**src/rtl/ddr_ex_test_sequencer.sv**
```systemverilog
// Pattern-test sequencer for the DDR example driver. It seeds two external LFSRs,
// writes the generator sequence over 0..LAST_ADDR, reads it back and counts mismatches.
module ddr_ex_test_sequencer #(
  parameter int ADDR_W    = 8,
  parameter int LAST_ADDR = 255
) (
  input  logic              clk,
  input  logic              reset,
  input  logic              start,
  input  logic [7:0]        seed_in,
  input  logic              local_ready,
  output logic              local_write_req,
  output logic              local_read_req,
  output logic [ADDR_W-1:0] local_addr,
  output logic [7:0]        local_wdata,
  input  logic [7:0]        local_rdata,
  input  logic              local_rdata_valid,
  output logic              wr_lfsr_enable,
  output logic              wr_lfsr_pause,
  output logic              wr_lfsr_load,
  output logic [7:0]        wr_lfsr_ldata,
  input  logic [7:0]        wr_lfsr_data,
  output logic              rd_lfsr_enable,
  output logic              rd_lfsr_pause,
  output logic              rd_lfsr_load,
  output logic [7:0]        rd_lfsr_ldata,
  input  logic [7:0]        rd_lfsr_data,
  output logic              busy,
  output logic              done,
  output logic              pass,
  output logic [7:0]        err_cnt
);

  typedef enum logic [2:0] {
    S_IDLE,
    S_LOAD,
    S_WRITE,
    S_READ,
    S_WAIT_RD,
    S_DONE
  } state_t;

  localparam logic [ADDR_W-1:0] LAST_A    = ADDR_W'(LAST_ADDR);
  localparam logic [ADDR_W:0]   RCV_TOTAL = (ADDR_W + 1)'(LAST_ADDR + 1);

  state_t              state_reg, state_next;
  logic [ADDR_W-1:0]   addr_reg, addr_next;
  logic [ADDR_W:0]     rcv_cnt_reg, rcv_cnt_next;
  logic [7:0]          err_cnt_reg, err_cnt_next;
  logic                rx_active;

  always_ff @(posedge clk or posedge reset) begin
    if (reset) begin
      state_reg   <= S_IDLE;
      addr_reg    <= '0;
      rcv_cnt_reg <= '0;
      err_cnt_reg <= '0;
    end else begin
      state_reg   <= state_next;
      addr_reg    <= addr_next;
      rcv_cnt_reg <= rcv_cnt_next;
      err_cnt_reg <= err_cnt_next;
    end
  end

  assign rx_active = (state_reg == S_READ) || (state_reg == S_WAIT_RD);

  always_comb begin
    state_next      = state_reg;
    addr_next       = addr_reg;
    rcv_cnt_next    = rcv_cnt_reg;
    err_cnt_next    = err_cnt_reg;
    local_write_req = 1'b0;
    local_read_req  = 1'b0;
    wr_lfsr_pause   = 1'b1;
    rd_lfsr_pause   = 1'b1;
    wr_lfsr_load    = 1'b0;
    rd_lfsr_load    = 1'b0;

    // Returns only count while a read-back is in progress; strays elsewhere are dropped.
    if (rx_active && local_rdata_valid) begin
      rd_lfsr_pause = 1'b0;
      rcv_cnt_next  = rcv_cnt_reg + 1'b1;
      if ((local_rdata != rd_lfsr_data) && (err_cnt_reg != 8'hFF))
        err_cnt_next = err_cnt_reg + 8'd1;
    end

    case (state_reg)
      S_IDLE, S_DONE: begin
        if (start) begin
          state_next   = S_LOAD;
          addr_next    = '0;
          rcv_cnt_next = '0;
          err_cnt_next = '0;
        end
      end
      S_LOAD: begin
        wr_lfsr_load = 1'b1;
        rd_lfsr_load = 1'b1;
        state_next   = S_WRITE;
      end
      S_WRITE: begin
        local_write_req = 1'b1;
        if (local_ready) begin
          wr_lfsr_pause = 1'b0;
          if (addr_reg == LAST_A) begin
            addr_next  = '0;
            state_next = S_READ;
          end else begin
            addr_next = addr_reg + 1'b1;
          end
        end
      end
      S_READ: begin
        local_read_req = 1'b1;
        if (local_ready) begin
          addr_next = addr_reg + 1'b1;
          if (addr_reg == LAST_A)
            state_next = S_WAIT_RD;
        end
      end
      S_WAIT_RD: begin
        if (rcv_cnt_reg == RCV_TOTAL)
          state_next = S_DONE;
      end
      default: state_next = S_IDLE;
    endcase
  end

  assign local_addr     = addr_reg;
  assign local_wdata    = wr_lfsr_data;
  assign wr_lfsr_ldata  = seed_in;
  assign rd_lfsr_ldata  = seed_in;
  assign wr_lfsr_enable = (state_reg != S_IDLE);
  assign rd_lfsr_enable = (state_reg != S_IDLE);
  assign busy           = (state_reg == S_LOAD) || (state_reg == S_WRITE) ||
                          (state_reg == S_READ) || (state_reg == S_WAIT_RD);
  assign done           = (state_reg == S_DONE);
  assign pass           = (state_reg == S_DONE) && (err_cnt_reg == 8'd0);
  assign err_cnt        = err_cnt_reg;

endmodule

```
**config.mk**
```make
export PLATFORM = asap7
export DESIGN_NAME = ddr_ex_test_sequencer
export DESIGN_NICKNAME = d
export VERILOG_FILES = /design/src/rtl/ddr_ex_test_sequencer.sv
export SDC_FILE = /design/constraint.sdc
export NUM_CORES = 1
export LEC_CHECK = 0
export CORE_ASPECT_RATIO = 0.7
export CORE_MARGIN = 1.2
export CORE_UTILIZATION = 25
export CORNER = TC
export DETAILED_ROUTE_END_ITERATION = 7
export DONT_BUFFER_PORTS = 1
export PLACE_DENSITY = 0.45
export SETUP_SLACK_MARGIN = 2.0
export SLEW_MARGIN = 20
export SYNTH_ARGS = -nofsm -noshare
export SYNTH_HDL_FRONTEND = slang
export SYNTH_SLANG_ARGS = --single-unit
```
**constraint.sdc**
```tcl
# times in ps, capacitances in fF
create_clock -name clk -period 340 [get_ports clk]
set_input_delay 68 -clock clk [delete_from_list [all_inputs] [get_ports clk]]
set_output_delay 68 -clock clk [all_outputs]
set_load 0.5 [all_outputs]
```
==> results of run 1 <==
-- worst max-delay path: stages, from the launching register on --
cell         delay, ps
DFFASRHQNx1         72
BUFx3               33
INVx3               12
AND4x1              41
OR2x6               35
INVx5                9
-- layer usage --
layer  vias up  part of all wire
M1         780                 -
M6           0                 0
M2        1145              0.45
M3         114              0.39
M5           5             0.042
M7           -                 0
M4          57              0.11
-- worst max path at each step --
stage | from | endpoint | depth (start not counted)
final | state_reg[2] | rd_lfsr_pause | 5
after global routing | state_reg[2] | rd_lfsr_pause | 5
after CTS | state_reg[2] | pass | 4
after detailed placement | state_reg[0] | pass | 4
after global placement | state_reg[0] | pass | 4
after floorplan | local_addr[0] | state_reg[0] | 5
-- final cells by class --
| type | count | area share |
|---|---|---|
| clock buffer | 4 | 0.0149 |
| inverter | 35 | 0.0500 |
| multi-input combinational | 141 | 0.476 |
| sequential | 28 | 0.328 |
| tap | 66 | 0.0594 |
| tie | 28 | 0.0378 |
| timing repair buffer | 12 | 0.0342 |
-- power by group --
part           switching [mW]  internal (mW)
Sequential             0.0402          0.129
Combinational           0.141          0.126
Clock                  0.0318         0.0260
-- Yosys cell counts (7+ instances only) --
master,n,area share
BUFx2,31,0.074
XNOR2x2,12,0.063
NOR2x1,8,0.023
OA211x2,9,0.034
INVx1,33,0.047
OR3x1,16,0.046
AND2x2,13,0.037
AND4x1,7,0.023
OAI21x1,10,0.038
OR2x2,8,0.023
AND3x1,12,0.034
DFFASRHQNx1,28,0.35
-- what timing repair did --
action	in CTS	in global routing
pin swaps	0	1
endpoints found under the setup margin	2	2
hold buffers	0	0
setup buffers	4	1
resized for setup	0	1
-- kinds of logic after synthesis --
group | synth area share
and+or+nand+nor | 0.276
buffers and inverters | 0.150
AOI/OAI and AO/OA | 0.163
DFF | 0.347
xor gates and xnor gates | 0.0629
other | 0.00143
-- through the flow --
stage	hold WS [ps]	area [um2]
2_1_floorplan	60.6	31.8
3_3_place_gp	65.7	31.4
3_5_place_dp	65.9	31.4
4_1_cts	22.2	32.2
5_1_grt	20.5	32.4
6_report	19.4	32.4
==> flow_metrics.tcl, run 1 <==
set metrics [dict create \
    outcome "finished clean" \
    cp-start-kind "register" \
    start_util 0.262 \
    power_density_nw_per_um2 15200 \
    dp_hpwl_um 516 \
    io_pins 88 \
    irDropWorstVdd_uv 2890 \
    reg2reg_to "err_cnt[2]" \
    worstMarginPinSlew_ps 98.7 \
    dieArea_um2 182 \
    max-slew-margin-rel 0.692 \
    cts_buffer_depth 2 \
    gr-usage-m4 0.0278 \
    first_iter_violations 28 \
    num_vias 2101 \
    worstPathArrival_ps 263 \
    fin_crit_sh 0.975 \
    finalHoldViolCount 0 \
    grt_pass1_vias 1900 \
    synth-seq-area-share 0.347 \
    drc_errors 0 \
    wl_um 665 \
    avgSynthCellArea_um2 0.127 \
    final_common_cell "INVx1" \
    min-delay-path-class "input port to async pin" \
    chipHeight_um 11.7 \
    slew_violations 0 \
    fmax_mhz 3020 \
    post-route-util 0.277 \
    criticalPathCategory "register to output pin" \
    gp_congestion 0.546 \
    coreArea_um2 117 \
    routed-wl-m4_um 75 \
    async_flop_share 1.00 \
    grt_remaining_overflow 0 \
    rr_worst_depth 6 \
    numCtsBuffers 3 \
    fill_cells 577 \
    layout-drive-gt1-share 0.294 \
    cp_max_fo 7 \
    synth_area_um2 30.6 \
    vias_per_cell 6.69 \
    first_pass_iters 4 \
    syn_to_final_growth_pct 5.96 \
    path_clk_slew_ps 31 \
    ys_ff_latch 28 \
    multi_input_area_um2 15.4 \
    htree_levels 1 \
    grt.total_usage 0.0443 \
    layoutNonFillerInstCount 314 \
    grt.m2_usage 0.106 \
    clk_latency_ps 57 \
    final_net_count 286 \
    largest_reg_flops 9 \
    p_leak_nw 22.3 \
    layout_common_cells "INVx1 (33), DFFASRHQNx1 (28), TIEHIx1 (28), OR3x1 (16), AND2x2 (13)" \
    r2r_start "state_reg[1]" \
    setup_ws_ps 8.52 \
    cts_tree "done" \
    diodes 0 \
    yosysUniqueCellTypes 38 \
    wire_per_inst_um 2.12 \
    ys_warn_count 1 \
    dp_slack_ps 36.3 \
    synth_ff_type "DFFASRHQNx1" \
    cts_root_buffer "BUFx4" \
    fin_crit_ps 331 \
    grt-busiest-layer "M2" \
    grt_setup_unrepaired "true" \
    m2_length_um 298 \
    p_total_mw 0.494 \
    final_antenna_net_count 0 \
    cp_data_required_time_ps 272 \
    setup_viol_count_final 0 \
    dieWidth_um 15.6 \
    regToRegSetupSlack_ps 42 \
    grt_pass1_wl_um 1010 \
    syn-instance-count 241 \
    dp.cells 305 \
    use_m3 0.0720 \
    cp-end-kind "output pin" \
    finalSetupTns_ps 0 \
    regArea_um2 10.6 \
    cap_violations 0 \
    grt_max_degree 29 \
    rows 33 \
    port_buffers 0 \
    m3_length_um 261 \
    cts_sinks 28 \
    fin_skew_ps 3.75 \
]
Power figures use the tool's default switching activity.
==> inputs of run 2 (changes only) <==
- CTS_BUF_LIST: default -> BUFx8_ASAP7_75t_R
==> run 2 against run 1 <==
Effect of this change:
- maximum frequency up 1.7%
- sequential share of layout area about the same
- global-route usage hardly changed
- clock skew is 1.3 ps lower
- core utilization barely moved
- critical path depth unchanged
- combinational power barely moved
- total power grew 2.5%
- worst setup slack better by 5.4 ps
- first-iteration DRC count unchanged
- die area unchanged
- flip-flop and latch count stayed put
- critical path type unchanged
==> flow_metrics.tcl, run 2 (synthesis gave the netlist of run 1 again) <==
set metrics [dict create \
    final_common_cell "INVx1" \
    outcome "finished clean" \
    fmax_mhz 3070 \
    grt_pass1_wl_um 1010 \
    grt_pass1_vias 1909 \
    path_delay_family "simple AND/OR/NAND/NOR gates" \
    comb_power_share 0.522 \
    cp_num_cells 5 \
    dieWidth_um 15.6 \
    fin_crit_sh 0.959 \
    cp_data_required_time_ps 272 \
    p_int_mw 0.293 \
    crit_slowest_cell "DFFASRHQNx1" \
    gp_congestion 0.546 \
    setup_ws_ps 13.9 \
    clkPwrFrac 0.143 \
    layout_common_cells "INVx1 (33), DFFASRHQNx1 (28), TIEHIx1 (28), OR3x1 (16), AND2x2 (13)" \
    cp-end-kind "output pin" \
    cts_resized 0 \
    cts_sinks 28 \
    vias_per_cell 6.75 \
    irDropWorstVdd_uv 3430 \
    rr_worst_depth 6 \
    p_total_mw 0.506 \
    largest_reg_flops 9 \
    slew_violations 0 \
    p_leak_nw 22.3 \
    use_m3 0.0728 \
    wire_per_inst_um 2.12 \
    rows 33 \
    criticalPathCategory "register to output pin" \
    drc_errors 0 \
    cap_violations 0 \
    coreArea_um2 117 \
    min-delay-path-class "input port to async pin" \
    num_vias 2112 \
    fill_cells 578 \
    first_pass_iters 4 \
    design_area_um2 32.4 \
    layout-drive-gt1-share 0.291 \
    grt-busiest-layer "M2" \
    gr-usage-m4 0.0278 \
    cts_buffer_depth 2 \
    cp-start-kind "register" \
    numCtsBuffers 3 \
    routed-wl-m4_um 80 \
    path_clk_slew_ps 20 \
    crit_chain "BUFx3 -> INVx1 -> AND4x2 -> OR2x2 -> INVx5" \
    io_pins 88 \
    chipHeight_um 11.7 \
    grt.m2_usage 0.105 \
    path_buf_inv 3 \
    dp_slack_ps 36.3 \
    p_switching_mw 0.213 \
    worstMarginPinSlew_ps 98.2 \
    m2_length_um 290 \
    syn_to_final_growth_pct 6.10 \
    port_buffers 0 \
    finalHoldViolCount 0 \
    start_util 0.262 \
    grt_max_degree 29 \
    grt_setup_unrepaired "false" \
    diodes 0 \
    first_iter_violations 28 \
    setup_viol_count_final 0 \
    dp_hpwl_um 516 \
    power.share.sequential 0.335 \
    hold_buffers 0 \
    fin_crit_ps 326 \
    cp_max_fo 7 \
    cts_root_buffer "BUFx8" \
    finalSetupTns_ps 0 \
    clk_latency_ps 48 \
    final_net_count 285 \
    power_density_nw_per_um2 15600 \
    cts_tree "done" \
    htree_levels 1 \
    dpl_cell_area_um2 31.4 \
    m3_length_um 264 \
    cts_setup_buffers 4 \
    sw_frac_of_total 0.421 \
    fin_skew_ps 2.43 \
    max-slew-margin-rel 0.693 \
    wl_um 664 \
    final_antenna_net_count 0 \
    grt.total_usage 0.0443 \
    slowest_delay_ps 68 \
    holdWs_ps 32.1 \
    worstPathArrival_ps 258 \
    dieArea_um2 182 \
    grt_remaining_overflow 0 \
]
## run 2: changes by cell type in the layout (fill, tap and decap cells not counted), sizes merged
| cell | previous run | this run |
|---|---|---|
| BUF | 16 | 15 |
## run 2: area by class of cell
type,count,area (um2),area share
clock buffers,4,0.700,0.0216
inverters,35,1.62,0.0499
multi-input cells,141,15.3,0.473
flip-flops and latches,28,10.6,0.327
well taps,66,1.92,0.0593
tie cells,28,1.22,0.0378
repair buffers,11,1.02,0.0315
## run 2: stage by stage
stage,utilization,cells
6_report,0.277,313
4_1_cts,0.277,313
5_1_grt,0.277,313
2_1_floorplan,-,268
3_3_place_gp,0.268,305
3_5_place_dp,0.268,305
## run 2: worst paths after layout
kind / end / slack (ps) / from
worst max-delay path: rd_lfsr_pause / 14 / state_reg[0]
worst min-delay path: local_addr[2] / 32 / reset
worst max register to register: err_cnt[2] / 45 / state_reg[1]
worst min register to register: rcv_cnt_reg[5] / 65 / rcv_cnt_reg[5]
max in group asynchronous: state_reg[2] / 282 / reset
min in group clk: local_addr[7] / 53 / local_ready
## run 2: worst reg2reg max path, stage by stage (launching register included)
cell         delay (ps)
DFFASRHQNx1          74
BUFx3                32
NAND2x2              15
OR2x2                23
AO221x1              66
OR2x2                42
OA211x2              26
## run 2: per-layer routing
| layer | up-vias | share of wire |
|---|---|---|
| M5 | 5 | 0.041 |
| M3 | 131 | 0.40 |
| M7 | - | 0 |
| M6 | 0 | 0 |
| M2 | 1143 | 0.44 |
| M4 | 55 | 0.12 |
| M1 | 778 | - |
## run 2: power groups by stage
| stage | logic [mW] | registers [mW] | clock network, mW |
|---|---|---|---|
| after CTS | 0.267 | 0.170 | 0.0750 |
| after global placement | 0.248 | 0.180 | 0 |
| after detailed placement | 0.249 | 0.180 | 0 |
| after floorplan | 0.241 | 0.168 | 0 |
| final | 0.264 | 0.170 | 0.0723 |
| after global routing | 0.280 | 0.173 | 0.0775 |
==> inputs of run 3 (changes only) <==
- HOLD_SLACK_MARGIN: default -> 5.0
- PLACE_DENSITY: 0.45 -> 0.49
==> run 3 against run 2 <==
Effect of this change:
- worst setup slack better by 0.38 ps
- combinational power about the same
- register-to-register slack about the same
- routed wire length down 0.15%
- die area unchanged
- critical path depth down 1
- via count up 1.1%
==> flow_metrics.tcl, run 3 (synthesis gave the netlist of run 1 again) <==
set metrics [dict create \
    outcome "finished clean" \
    layout-drive-gt1-share 0.291 \
    numCtsBuffers 3 \
    max-slew-margin-rel 0.611 \
    final_antenna_net_count 0 \
    dieArea_um2 182 \
    drc_errors 0 \
    largest_reg_flops 9 \
    setup_viol_count_final 0 \
    power_density_nw_per_um2 15300 \
    cts_sinks 28 \
    grt_pass1_vias 1920 \
    comb_power_share 0.533 \
    num_vias 2135 \
    p_switching_mw 0.209 \
    path_clk_slew_ps 20 \
    grt_pass1_wl_um 1040 \
    grt.total_usage 0.0446 \
    first_pass_iters 4 \
    io_pins 88 \
    hold_buffers 0 \
    power.share.sequential 0.344 \
    worstPathArrival_ps 258 \
    min-delay-path-class "input port to async pin" \
    grt_setup_unrepaired "false" \
    vias_per_cell 6.82 \
    htree_levels 1 \
    diodes 0 \
    first_iter_violations 30 \
    p_int_mw 0.284 \
    regToRegSetupSlack_ps 43 \
    sw_frac_of_total 0.425 \
    fin_crit_sh 0.958 \
    wire_per_inst_um 2.12 \
    cpMostUsedCell "AND5x1" \
    grt_max_degree 17 \
    cts_resized 0 \
    finalHoldViolCount 0 \
    slew_violations 0 \
    cp_max_fo 4 \
    irDropWorstVdd_uv 3240 \
    path_buf_inv 0 \
    start_util 0.262 \
    crit_slowest_cell "DFFASRHQNx1" \
    chipHeight_um 11.7 \
    dp_hpwl_um 522 \
    p_leak_nw 22.0 \
    rows 33 \
    port_buffers 0 \
    fmax_mhz 3070 \
    final_common_cell "INVx1" \
    cts_tree "done" \
    coreArea_um2 117 \
    dieWidth_um 15.6 \
    clk_latency_ps 48 \
    cts_root_buffer "BUFx8" \
    holdWs_ps 28.5 \
    cp_data_required_time_ps 272 \
    crit_chain "NOR2x1 -> AND2x2 -> AND5x1 -> AND5x1" \
    gp_congestion 0.549 \
    fin_skew_ps 3.25 \
    cp-start-kind "register" \
    cts_buffer_depth 2 \
    layout_common_cells "INVx1 (33), DFFASRHQNx1 (28), TIEHIx1 (28), OR3x1 (16), AND2x2 (13)" \
    finalSetupTns_ps 0 \
    fin_crit_ps 326 \
    syn_to_final_growth_pct 5.63 \
    cts_setup_buffers 5 \
    cap_violations 0 \
    clkPwrFrac 0.123 \
    cp-end-kind "output pin" \
    final_net_count 286 \
    worstMarginPinSlew_ps 124 \
    grt_remaining_overflow 0 \
    wl_um 663 \
    path_delay_family "simple AND/OR/NAND/NOR gates" \
    criticalPathCategory "register to output pin" \
    slowest_delay_ps 68 \
]
run 3: changes by cell type in the layout (fill, tap and decap cells not counted):
cell	previous run	this run
BUFx3	10	12
BUFx6f	1	0
BUFx8	4	3
run 3: layout make-up:
type,count,area (um2)
Inverter,35,1.62
Clock buffer,3,0.525
Fill cell,575,84.6
Multi-Input combinational cell,141,15.3
Timing Repair Buffer,12,1.05
Sequential cell,28,10.6
Tap cell,66,1.92
Tie cell,28,1.22
run 3: layer usage:
metal  global-route usage  routed length, um  part of all wire
M6                0.00137                  1            0.0015
M5                 0.0130                 31             0.047
M7                      0                  0                 0
M2                  0.104                274              0.41
M4                 0.0316                 92              0.14
M3                 0.0718                264              0.40
run 3: metrics by stage:
step / setup WS [ps] / area, um2 / power, mW / cells / utilization
final: 14.3 / 32.3 / 0.493 / 313 / 0.276
after global routing: 7.49 / 32.3 / 0.518 / 313 / 0.276
after CTS: 14.0 / 32.3 / 0.498 / 313 / 0.276
after detailed placement: 36.7 / 31.3 / 0.427 / 305 / 0.268
after global placement: 37.4 / 31.3 / 0.425 / 305 / 0.268
after floorplan: 55.5 / 31.8 / 0.409 / 268 / -
run 3: power by group through the flow:
stage / Combinational (mW) / Clock, mW / Sequential [mW]
floorplan: 0.241 / 0 / 0.168
global placement: 0.246 / 0 / 0.179
detailed placement: 0.246 / 0 / 0.180
CTS: 0.266 / 0.0629 / 0.169
global route: 0.280 / 0.0651 / 0.173
finish: 0.263 / 0.0605 / 0.170
run 3: path summary, 6_finish.rpt:
check                                  to  depth (start not counted)            from
setup / recovery                     pass                          4    state_reg[0]
hold / removal             rcv_cnt_reg[8]                          1           reset
setup reg to reg               err_cnt[5]                          6    state_reg[1]
hold reg to reg            rcv_cnt_reg[5]                          1  rcv_cnt_reg[5]
max in group asynchronous   local_addr[4]                          2           reset
min in group clk            local_addr[7]                          2     local_ready
